### src/rtl/rb_reader.sv
// Read-back sequencer: streams entries 0..N-1 of the synchronous result RAM out on a valid/ready port.
// Optional `RB_LAST_EN adds out_last_o, flagging the final beat of the batch.
//
// state  | meaning
// IDLE   | waiting for start_i
// READ   | issuing RAM reads while the output buffer has room
// DRAIN  | all reads issued, emptying the output buffer
// FIN    | one-cycle done pulse
module rb_reader #(
    parameter int ADDR_W = 5,
    parameter int DATA_W = 16
) (
    input  logic              clock_i,
    input  logic              reset_i,
    input  logic              start_i,
    input  logic [ADDR_W:0]   count_i,
    output logic              mem_re_o,
    output logic [ADDR_W-1:0] mem_addr_o,
    input  logic [DATA_W-1:0] mem_rdata_i,
    output logic [DATA_W-1:0] out_data_o,
    output logic              out_valid_o,
    input  logic              out_ready_i,
    output logic              busy_o,
    output logic              done_o
`ifdef RB_LAST_EN
    ,
    output logic              out_last_o
`endif
);

    localparam logic [1:0] S_IDLE  = 2'd0;
    localparam logic [1:0] S_READ  = 2'd1;
    localparam logic [1:0] S_DRAIN = 2'd2;
    localparam logic [1:0] S_FIN   = 2'd3;

    localparam logic [ADDR_W:0] N_MAX = {1'b1, {ADDR_W{1'b0}}};
    localparam logic [ADDR_W:0] ONE   = {{ADDR_W{1'b0}}, 1'b1};

    logic [1:0]        state_q, state_d;
    logic [ADDR_W:0]   n_q, n_d;
    logic [ADDR_W:0]   issue_q, issue_d;
    logic [ADDR_W:0]   popc_q, popc_d;
    logic [1:0]        occ_q, occ_d;
    logic              infl_q, infl_d;
    logic [DATA_W-1:0] ent0_q, ent0_d;
    logic [DATA_W-1:0] ent1_q, ent1_d;

    logic [DATA_W-1:0] e0, e1;
    logic [ADDR_W:0]   n_sat;
    logic [1:0]        tot, used;
    logic              valid, pop, re;

    // Queue order is stored entries then the read returning this cycle, so the
    // returning word can be presented immediately when nothing is stored.
    always_comb begin
        e0    = (occ_q != 2'd0) ? ent0_q : mem_rdata_i;
        e1    = (occ_q == 2'd2) ? ent1_q : mem_rdata_i;
        valid = (occ_q != 2'd0) | infl_q;
        pop   = valid & out_ready_i;
        tot   = occ_q + {1'b0, infl_q};
        used  = tot - {1'b0, pop};
        re    = (state_q == S_READ) && (used < 2'd2);
        n_sat = (count_i > N_MAX) ? N_MAX : count_i;
    end

    always_comb begin
        state_d = state_q;
        n_d     = n_q;
        issue_d = issue_q + {{ADDR_W{1'b0}}, re};
        popc_d  = popc_q + {{ADDR_W{1'b0}}, pop};
        occ_d   = used;
        infl_d  = re;
        ent0_d  = pop ? e1 : e0;
        ent1_d  = e1;
        case (state_q)
            S_IDLE: begin
                if (start_i) begin
                    n_d     = n_sat;
                    issue_d = '0;
                    popc_d  = '0;
                    state_d = (n_sat == '0) ? S_FIN : S_READ;
                end
            end
            S_READ: begin
                if (re && (issue_q + ONE == n_q)) begin
                    state_d = S_DRAIN;
                end
            end
            S_DRAIN: begin
                if (pop && (popc_q + ONE == n_q)) begin
                    state_d = S_FIN;
                end
            end
            default: state_d = S_IDLE;
        endcase
    end

    always_ff @(posedge clock_i) begin
        if (reset_i) begin
            state_q <= S_IDLE;
            n_q     <= '0;
            issue_q <= '0;
            popc_q  <= '0;
            occ_q   <= '0;
            infl_q  <= 1'b0;
            ent0_q  <= '0;
            ent1_q  <= '0;
        end else begin
            state_q <= state_d;
            n_q     <= n_d;
            issue_q <= issue_d;
            popc_q  <= popc_d;
            occ_q   <= occ_d;
            infl_q  <= infl_d;
            ent0_q  <= ent0_d;
            ent1_q  <= ent1_d;
        end
    end

    assign mem_re_o    = re;
    assign mem_addr_o  = (state_q == S_READ) ? issue_q[ADDR_W-1:0] : '0;
    assign out_valid_o = valid;
    assign out_data_o  = valid ? e0 : '0;
    assign busy_o      = (state_q != S_IDLE);
    assign done_o      = (state_q == S_FIN);
`ifdef RB_LAST_EN
    assign out_last_o  = valid && (popc_q + ONE == n_q);
`endif

endmodule

### config.mk
export PLATFORM = asap7
export DESIGN_NAME = rb_reader
export DESIGN_NICKNAME = d
export VERILOG_FILES = /design/src/rtl/rb_reader.sv
export SDC_FILE = /design/constraint.sdc
export NUM_CORES = 1
export LEC_CHECK = 0
export ABC_AREA = 1
export BUFFER_PORTS_ARGS = -buffer_cell BUFx2_ASAP7_75t_R
export CELL_PAD_IN_SITES_DETAIL_PLACEMENT = 0
export CELL_PAD_IN_SITES_GLOBAL_PLACEMENT = 1
export CORE_ASPECT_RATIO = 0.75
export CORE_MARGIN = 1.5
export CORE_UTILIZATION = 25
export CORNER = TC
export CTS_CLUSTER_DIAMETER = 25
export DETAILED_ROUTE_END_ITERATION = 8
export GPL_TIMING_DRIVEN = 0
export PLACE_DENSITY_LB_ADDON = 0.1
export SLEW_MARGIN = 20
export SYNTH_ARGS = -nofsm -noshare
export SYNTH_HDL_FRONTEND = slang
export SYNTH_SLANG_ARGS = --single-unit
### constraint.sdc
# times in ps, capacitances in fF
create_clock -name clock_i -period 660 [get_ports clock_i]
set_clock_uncertainty 20 [all_clocks]
set_input_delay 66 -clock clock_i [delete_from_list [all_inputs] [get_ports clock_i]]
set_output_delay 66 -clock clock_i [all_outputs]
set_load 1 [all_outputs]
=== Word-level counts from Yosys, hierarchy flattened ===
Cells that the tools add are included.

* Logic and storage cells: 51
* Memory bits (writable): 0
* Input bits: 26
* Bits in read-only memories: 0
* Bits in registers: 55
* Bits in latches: 0
* Memories: 0
* Output and inout port bits: 25

* Shifts and indexed selects: 0
* Equal/unequal tests: 9
* Reductions and logical operators: 9
* Multiply operators: 0
* Bitwise gates (word level): 2
* Divide/modulo/power cells: 0
* Muxes and demuxes: 15
* Order comparisons: 2
* Add/sub/neg operators: 6

{| class="wikitable"
|+ Operators by type and width
! cell !! number
|-
| $mux W16 || 4
|-
| $mux W6 || 5
|-
| $add A6 B1 Y6 || 2
|-
| $add A6 B1 Y6 const B || 2
|-
| $eq A6 B6 Y1 || 2
|-
| $mux W2 || 4
|-
| $eq A2 B2 Y1 const B || 3
|-
| $gt A6 B6 Y1 const B || 1
|-
| $logic_not A6 Y1 || 1
|-
| $pmux W2 S3 || 1
|-
| $mux W5 || 1
|-
| $ne A2 B2 Y1 const B || 2
|-
| $reduce_bool A2 Y1 || 2
|-
| $logic_and A1 B1 Y1 || 3
|-
| $reduce_and A3 Y1 || 1
|-
| $add A2 B1 Y2 || 1
|-
| $eq A2 B1 Y1 const B || 1
|-
| $logic_not A2 Y1 || 1
|-
| $lt A2 B2 Y1 const B || 1
|-
| $ne A2 B1 Y1 const B || 1
|-
| $reduce_and A2 Y1 || 1
|-
| $sub A2 B1 Y2 || 1
|-
| $and A1 B1 Y1 || 1
|-
| $or A1 B1 Y1 || 1
|}

=== Logic depth before layout (Yosys ltp) ===
Gate-level depths: netlist of run 1.

* Depth after elaboration: 9
* Gate-level depth with buffers: 11
* Gate-level depth less buffers: 10

=== Worst setup path after synthesis of run 1 ===
No wires, ideal clock.

* Path kind: register to output
* Start: reg occ_q[1]
* End: out mem_re_o
* Cell stages (with the launch flop): 7
* Setup slack: 341.3 ps
* Arrival time: 232.7 ps
* Cells stage by stage: DFFHQNx1 > NAND2x2 > AND3x4 > XOR2x1 > AND2x2 > OAI21x1 > INVx1

* Longest elaborated chain between the ends: 6
* Elaborated cells on any way between the ends: 7
* Classes of those cells: add/sub (2); order compare (1); bitwise (2); reduce/logical (2)

{| class="wikitable"
|+ RTL lines
! element !! RTL line !! source
|-
| start: declaration || 43 || <nowiki>logic [1:0] occ_q, occ_d;</nowiki>
|-
| start signal: assignment || 104 || <nowiki>occ_q <= '0;</nowiki>
|-
| start signal: assignment || 113 || <nowiki>occ_q <= occ_d;</nowiki>
|-
| $reduce_bool A2 Y1 || 58 || <nowiki>valid = (occ_q != 2'd0) | infl_q;</nowiki>
|-
| $or A1 B1 Y1 || 58 ||
|-
| $and A1 B1 Y1 || 59 || <nowiki>pop = valid & out_ready_i;</nowiki>
|-
| $sub A2 B1 Y2 * || 61 || <nowiki>used = tot - {1'b0, pop};</nowiki>
|-
| $lt A2 B2 Y1 * || 62 || <nowiki>re = (state_q == S_READ) && (used < 2'd2);</nowiki>
|-
| $logic_and A1 B1 Y1 * || 62 ||
|-
| end: declaration || 17 || <nowiki>output logic mem_re_o,</nowiki>
|}

Mark *: on every way between the ends. The rest lies on a longest branch, timed or not.

=== Worst setup path after layout of run 1 ===
Same ends and word-level chain as after synthesis.

==> results of run 1 <==
final cells by class:
class,count,area [um2],area share
Inverter,29,1.27,0.0243
Buffer,21,1.53,0.0293
Clock buffer,7,0.831,0.0159
Sequential cell,55,16.0,0.307
Multi-Input combinational cell,259,26.4,0.506
Timing Repair Buffer,50,3.65,0.0698
Clock inverter,1,0.0729,0.00140
Tap cell,84,2.45,0.0469
layer usage:
layer  share of wire  wire length (um)  track usage
M2              0.53               575        0.135
M3              0.39               427       0.0808
M4             0.041                45       0.0154
M5             0.036                39       0.0149
M6                 0                 0            0
M7                 0                 0            0
cell usage in the layout, fill, tap and decap left out, types with 2 or more instances in the layout:
cell type	n
OAI21x1	14
XNOR2x2	2
INVx1	29
BUFx4	5
OA211x2	19
NAND3x1	5
NOR2x2	3
AO32x1	2
XOR2x2	8
AOI21x1	11
OR3x1	3
NOR3x1	7
OA21x2	19
BUFx2	71
NOR2x1	49
AND3x1	17
AND2x2	22
DFFHQNx1	55
AO21x1	28
NAND2x1	43
critical path, cell delays in order, from the launching register on:
cell,delay (ps)
DFFHQNx1,76
NAND2x2,24
AND3x4,32
OAI21x1,19
AND2x2,34
OAI21x1,53
INVx1,18
BUFx2,24
worst paths after layout:
path	cells after the start	to	slack (ps)	start
worst max-delay path	7	mem_re_o	231	occ_q[1]$_SDFF_PP0_
worst min register to register	1	popc_q[1]$_SDFF_PP0_	39	popc_q[1]$_SDFF_PP0_
worst min-delay path	2	n_q[2]$_SDFFE_PP0P_	8	count_i[2]
worst max register to register	8	issue_q[5]$_SDFF_PP0_	312	occ_q[1]$_SDFF_PP0_
power by group through the flow:
stage                     clock network, mW  logic [mW]  registers [mW]
final                                0.0565       0.167           0.138
after global routing                 0.0616       0.178           0.139
after CTS                            0.0585       0.169           0.138
after detailed placement                  0       0.169           0.142
after global placement                    0       0.169           0.142
after floorplan                           0       0.131           0.141
flip-flops by register name, summed over array words and instances (netlist names):
register and cells:
infl_q 1, n_q 6, state_q 2, ent0_q 16, ent1_q 16, issue_q 6, popc_q 6, occ_q 2
logic make-up (layout without fill, tap and decap cells):
group / Yosys count / after routing / share of synthesized area
AOI/OAI and AO/OA: 93 / 93 / 0.216
xor gates and xnor gates: 11 / 11 / 0.0393
buffers and inverters: 50 / 108 / 0.0619
DFF: 55 / 55 / 0.354
and+or+nand+nor: 155 / 155 / 0.329
==> flow_summary.toml, run 1 <==
[power]
combPwrFrac = 0.462
p_per_area_nw_per_um2 = 6910
p_sw_frac = 0.374
p_switching_mw = 0.135
leakagePower_nw = 44.4
pwr-share-seq = 0.382
clkPwrFrac = 0.156
peakVddDrop_mv = 1.62
power_mw = 0.361
internal_power_mw = 0.226

[drt]
dr.pass1.iters = 3
final_antenna_net_count = 0
drt-initial-drc-count = 74
drc = 0
vias = 3144
post_drt_wl_per_cell_um = 2.15
routed_wirelength_um = 1090
via_per_inst = 6.21

[grt]
grt_pass1_wl_um = 1660
grt.overflow.total = 0
grt_pass1_vias = 3077
grt_max_degree = 17
track_usage = 0.0501

[logic_synthesis]
synthCells = 364
synthTopCellsByCount = "DFFHQNx1, NOR2x1, NAND2x1"
ys_seq_area_frac = 0.354
synth_nets = 390
async_reset_ff_frac = 0
synth.cell_area_um2 = 45.3
syn_avg_cell_area_um2 = 0.124
synth_area_leader_cell = "DFFHQNx1"
yosysTopAreaCellShare = 0.354
synth_flop_cell = "DFFHQNx1"
ys_ff_latch = 55
yosysMostFrequentCell = "DFFHQNx1"
yosysWarnings = 1
ys_types = 26
yosys-top-cells-area = "DFFHQNx1, NOR2x1, NAND2x1, AO21x1, OA211x2"

[cells_and_area]
area_growth_syn_to_layout_pct = 15.5
n_antenna_cell = 0
nets = 447
fillers = 864
utilization = 0.297
finish.instance_area_um2 = 52.3
stdcell_count = 506
drive_gt1_frac = 0.372

[critical_path]
cp_max_fo = 9
worstSetupPathType = "reg2out"
required_ps = 574
crit_path_start_kind = "flop"
endpoint_kind = "output pin"
cp.arrival_ps = 343

[floorplan]
initial_core_util = 0.258
std_cell_rows = 42
core_um2 = 176
die_y_um = 14.7
die_area_um2 = 272
die_x_um = 18.5
num_io_pins = 51

[placement]
placed_cell_area_um2 = 51.4
gp_congestion = 0.527
placed_cells = 498
port_buffers = 50
place_ws_ps = 291
dpl.hpwl_um = 819

[cts]
cts_root_buf = "BUFx4"
cts.sinks = 55
clockBufferDepth = 2
cts_resized = 0
cts_buffers = 5
h-tree-depth = 2
cts_tree = "done"
postCtsSetupRepairBufs = 0
insertion_delay_ps = 61
clkTransAtPathRegs_ps = 30
cts_hold_repair.buffers = 0

[sta]
setup_viol = 0
finalWorstSetupSlack_ps = 231
relSlewSlack = 0.668
holdWs_ps = 7.73
fin_setup_tns_ps = 0
slew_viol_final = 0
fin_crit_sh = 0.650
rsz0062_at_grt = "no"
tightest_slew_ps = 106
finalHoldViolations = 0
final.min_clock_period_ps = 429
fmax_ghz = 2.33

[min_path]
hold_class = "in2reg"

[job]
cap_violations = 0

[run_status]
status = "finished, final reports clean"
No activity file was read; power rests on OpenSTA's default activity.
==> inputs of run 2 (changes only) <==
- clock period: 660 -> 365 ps (I/O delays scaled with it)
==> run 2 against run 1 <==
Compared with the run above:
- sequential cell count stayed put
- largest power group unchanged
- largest cell class unchanged
- total power is 85% higher
- register-to-register slack worse by 270 ps
- final area is 4.2% higher
- critical endpoint is now out_data_o[6]
- clock power is 81% higher
- sequential power is 80% higher
==> flow_summary.toml, run 2 (same netlist as run 1, synthesis figures left out) <==
[run_status]
status = "finished, final reports clean"

[drt]
dr.pass1.iters = 3
wl_m4_um = 51
vias = 3293
drc = 0
wl_m2_um = 576
routed_wirelength_um = 1100
m3_length_um = 429
final_antenna_net_count = 0
via_per_inst = 6.18
highest_layer = "M5"
post_drt_wl_per_cell_um = 2.07
drt-initial-drc-count = 73

[placement]
dpl.hpwl_um = 819
placed_cells = 498
place_ws_ps = 17.8
placed_cell_area_um2 = 51.4
port_buffers = 50
gp_congestion = 0.527

[sta]
finalWorstSetupSlack_ps = 15.5
tightest_slew_ps = 64.5
setup_viol = 0
slew_viol_final = 0
fmax_ghz = 2.86
relSlewSlack = 0.798
finalHoldViolations = 0
fin_crit_sh = 0.957
final.min_clock_period_ps = 349

[grt]
track_usage = 0.0506
grt_max_degree = 17
grt_pass1_vias = 3205
grt.overflow.total = 0
grt_pass1_wl_um = 1690

[critical_path]
worst_r2r_path_depth = 9
worstPathCellList = "NAND2x2, INVx1, BUFx6f, NOR2x1, AO21x1, AND2x2, BUFx2"
cp_max_fo = 10
r2r_start = "occ_q[0]$_SDFF_PP0_"
slowest_stage = "DFFHQNx1"
cp.depth = 7
critPathLaunch = "occ_q[0]$_SDFF_PP0_"
critPathTopFamily = "buffers and inverters"
critPathMaxStageDelay_ps = 71
cp.buffers_inverters = 3
crit_path_start_kind = "flop"
required_ps = 309
worstSetupPathType = "reg2out"
endpoint = "out_data_o[6]"
cp.arrival_ps = 293
rr_endpoint = "ent0_q[0]$_SDFF_PP0_"
reg2reg_slack_ps = 41
endpoint_kind = "output pin"

[floorplan]
core_um2 = 176
die_area_um2 = 272
initial_core_util = 0.258
std_cell_rows = 42
die_y_um = 14.7
num_io_pins = 51
die_x_um = 18.5

[cts]
cts_tree = "done"
clkTransAtPathRegs_ps = 30
h-tree-depth = 2
cts_buffers = 5
clockBufferDepth = 2
insertion_delay_ps = 61
cts.sinks = 55
cts_root_buf = "BUFx4"

[job]
cap_violations = 0

[cells_and_area]
stdcell_count = 533
drive_gt1_frac = 0.414
final-seq-area_um2 = 16.0
final_common_cell = "BUFx2"
layout_common_cells = "BUFx2, DFFHQNx1, NOR2x1, NAND2x1"
finish.instance_area_um2 = 54.4
n_antenna_cell = 0
multiInputGateArea_um2 = 26.4
area_growth_syn_to_layout_pct = 20.3
fillers = 866
reg_top3 = "ent0_q x16, ent1_q x16"
nets = 474

[min_path]
hold_class = "in2reg"
hold_start = "count_i[3]"

[power]
leakagePower_nw = 47.1
peakVddDrop_mv = 2.97
p_per_area_nw_per_um2 = 12300
run 2: changes by cell type in the layout (fill, tap and decap cells not counted):
cell and delta:
BUFx3 +4, AND3x1 -1, AND3x2 +1, INVx2 +1, BUFx6f +1, BUFx2 +21, BUFx4f +1, INVx1 -1
run 2: how the worst min path moves through the flow:
stage                                   end  slack, ps  depth (start not counted)
floorplan           state_q[1]$_SDFFE_PP0P_         23                          2
global placement       popc_q[1]$_SDFF_PP0_         39                          1
detailed placement     popc_q[1]$_SDFF_PP0_         41                          1
CTS                    popc_q[1]$_SDFF_PP0_          5                          4
global route            n_q[1]$_SDFFE_PP0P_          4                          4
finish                  n_q[3]$_SDFFE_PP0P_          7                          4
run 2: report_power, final:
part           leakage [nW]  internal, mW  switching (mW)
sequential             12.4         0.232          0.0166
clock                  1.12        0.0427          0.0596
combinational          33.6         0.145           0.172
total                  47.1         0.420           0.248
run 2: per-stage QoR:
| step | power (mW) | hold WS (ps) | utilization | TNS, ps |
|---|---|---|---|---|
| final | 0.668 | 6.75 | 0.310 | 0 |
| after floorplan | 0.492 | 23.3 | - | 0 |
| after global placement | 0.563 | 39.4 | 0.292 | 0 |
| after global routing | 0.700 | 4.08 | 0.310 | -0.353 |
| after CTS | 0.670 | 4.68 | 0.308 | 0 |
| after detailed placement | 0.563 | 40.7 | 0.292 | 0 |
run 2: cell type report:
class | count | share of cell area
clock inverters | 1 | 0.00134
repair buffers | 77 | 0.104
flip-flops and latches | 55 | 0.295
well taps | 84 | 0.0450
multi-input cells | 259 | 0.486
inverters | 29 | 0.0236
clock buffers | 7 | 0.0153
plain buffers | 21 | 0.0305
run 2: what timing repair did:
action,4_1_cts,5_1_grt
resized for setup,2,7
setup buffers,2,1
endpoints found under the setup margin,15,15
hold endpoints to repair,19,0
hold buffers,24,0
pin swaps,1,0
run 2: tightest hold or removal path, cell delays in order:
cell and delay, ps:
BUFx2 15, AND2x2 19, AND3x1 17, AO21x1 18
run 2: routing by layer:
layer	vias to the layer above	GRT usage
M7	-	0
M6	0	0
M5	0	0.0158
M4	41	0.0143
M3	123	0.0817
M2	1771	0.137
M1	1358	-
==> inputs of run 3 (changes only) <==
- ABC_AREA: 1 -> 0
==> run 3 against run 2 <==
Compared with the run above:
- sequential power is 22% lower
- sequential share of layout area is 0.32 points lower
- combinational power fell by 73%
- hold slack got worse by 3.1 ps
==> flow_summary.toml, run 3 <==
[sta]
fmax_ghz = 2.83
holdWs_ps = 3.64
relSlewSlack = 0.785
finalHoldViolations = 0
tightest_slew_ps = 68.8
final.min_clock_period_ps = 353
fin_crit_sh = 0.967
fin_setup_tns_ps = 0
setup_viol = 0
finalWorstSetupSlack_ps = 11.9
slew_viol_final = 0
rsz0062_at_grt = "no"

[grt]
grt_max_degree = 16
track_usage = 0.0506
grt.overflow.total = 0
grt_pass1_vias = 3258
grt_pass1_wl_um = 1710

[job]
cap_violations = 0

[logic_synthesis]
synthTopCellsByCount = "DFFHQNx1, NAND2x1, NOR2x1"
yosys-top-cells-area = "DFFHQNx1, NAND2x1, NOR2x1, OA21x2, OAI22x1"
syn_avg_cell_area_um2 = 0.131
async_reset_ff_frac = 0
yosysTopAreaCellShare = 0.348
synth_nets = 379
synth.cell_area_um2 = 46.1
ys_seq_area_frac = 0.348
yosysMostFrequentCell = "DFFHQNx1"
synth_area_leader_cell = "DFFHQNx1"
yosysWarnings = 1
synthCells = 353
ys_types = 30
synth_flop_cell = "DFFHQNx1"
ys_ff_latch = 55

[power]
combPwrFrac = 0.226
p_sw_frac = 0.288
p_switching_mw = 0.108
leakagePower_nw = 49.9
clkPwrFrac = 0.258
pwr-share-seq = 0.516
peakVddDrop_mv = 1.67
power_mw = 0.376
internal_power_mw = 0.268
p_per_area_nw_per_um2 = 6840

[cells_and_area]
final_common_cell = "BUFx2"
area_growth_syn_to_layout_pct = 19.3
finish.instance_area_um2 = 55.0
drive_gt1_frac = 0.474
utilization = 0.303
reg_top3 = "ent0_q x16, ent1_q x16"
nets = 460
fillers = 879
n_antenna_cell = 0
stdcell_count = 521
layout_common_cells = "BUFx2, DFFHQNx1, NAND2x1, NOR2x1, OA21x2"

[floorplan]
die_area_um2 = 276
core_um2 = 182
die_y_um = 14.8
initial_core_util = 0.254
die_x_um = 18.7
num_io_pins = 51
std_cell_rows = 43

[drt]
dr.pass1.iters = 3
vias = 3369
final_antenna_net_count = 0
drc = 0
post_drt_wl_per_cell_um = 2.16
via_per_inst = 6.47
drt-initial-drc-count = 54
routed_wirelength_um = 1130

[cts]
clockBufferDepth = 2
insertion_delay_ps = 61
cts_root_buf = "BUFx4"
cts_buffers = 5
clkTransAtPathRegs_ps = 32
cts_tree = "done"
postCtsSetupRepairBufs = 0
h-tree-depth = 2
cts.sinks = 55

[min_path]
hold_class = "in2reg"

[placement]
dpl.hpwl_um = 808
placed_cells = 487
placed_cell_area_um2 = 52.1
port_buffers = 48
place_ws_ps = 60.4
gp_congestion = 0.518

[critical_path]
cp.arrival_ps = 297
critPathMaxStageDelay_ps = 57
cp_common_cell = "BUFx6f"
endpoint_kind = "output pin"
slowest_stage = "DFFHQNx1"
worstPathCellList = "BUFx6f, OA21x2, AO221x1, BUFx3, AND2x2, BUFx6f, BUFx2"
required_ps = 309
crit_path_start_kind = "flop"
cp_max_fo = 10
worstSetupPathType = "reg2out"

[run_status]
status = "finished, final reports clean"
## run 3: cell count changes after synthesis, sizes merged, moves of 9 or more
cell | previous run | this run
NOR2 | 52 | 34
INV | 29 | 13
OAI22 | 0 | 16
OAI21 | 14 | 4
OA21 | 19 | 28
XNOR2 | 2 | 11
## run 3: final timing paths
path | from | end | slack (ps) | cells past startpoint
hold reg to reg | ent1_q[11]$_SDFF_PP0_ | ent1_q[11]$_SDFF_PP0_ | 52 | 2
setup / recovery | occ_q[0]$_SDFF_PP0_ | mem_re_o | 12 | 7
setup reg to reg | occ_q[1]$_SDFF_PP0_ | ent0_q[14]$_SDFF_PP0_ | 64 | 7
hold / removal | reset_i | ent1_q[5]$_SDFF_PP0_ | 4 | 3
## run 3: power groups by stage
stage	combinational, mW	sequential (mW)	clock, mW
4_1_cts	0.0861	0.194	0.100
3_5_place_dp	0.0811	0.202	0
5_1_grt	0.0903	0.195	0.105
3_3_place_gp	0.0808	0.202	0
2_1_floorplan	0.0603	0.200	0
6_report	0.0851	0.194	0.0969
## run 3: timing repair
item,in CTS,in global routing
hold buffers,26,0
resized for setup,1,3
cloned,0,0
endpoints found under the hold margin,39,0
endpoints found under the setup margin,2,9
## run 3: layer usage
layer / wire length, um / GRT usage
M7: 0 / 0
M6: 0 / 0
M5: 34 / 0.0147
M4: 49 / 0.0155
M3: 478 / 0.0894
M2: 563 / 0.128
## run 3: cell families (layout without fill, tap and decap cells)
group | Yosys count | after routing | share of synthesized area
xor gates and xnor gates | 18 | 18 | 0.0632
AOI/OAI and AO/OA | 99 | 99 | 0.247
DFF | 55 | 55 | 0.348
and+or+nand+nor | 139 | 139 | 0.274
buffers and inverters | 42 | 124 | 0.0677
## run 3: final cells by class
type | instances | area [um2] | share of cell area
Buffer | 29 | 2.61 | 0.0474
Clock buffer | 8 | 0.816 | 0.0148
Inverter | 13 | 0.569 | 0.0103
Multi-Input combinational cell | 256 | 27.1 | 0.492
Sequential cell | 55 | 16.0 | 0.291
Tap cell | 86 | 2.51 | 0.0456
Timing Repair Buffer | 74 | 5.39 | 0.0980
## run 3: critical path: cells and delay by family, from the launching register on
kind / cells / cell delay (ps)
buffers and inverters: 4 / 95
flip-flops: 1 / 57
AO/OA/AOI/OAI: 2 / 55
AND/OR/NAND/NOR: 1 / 24
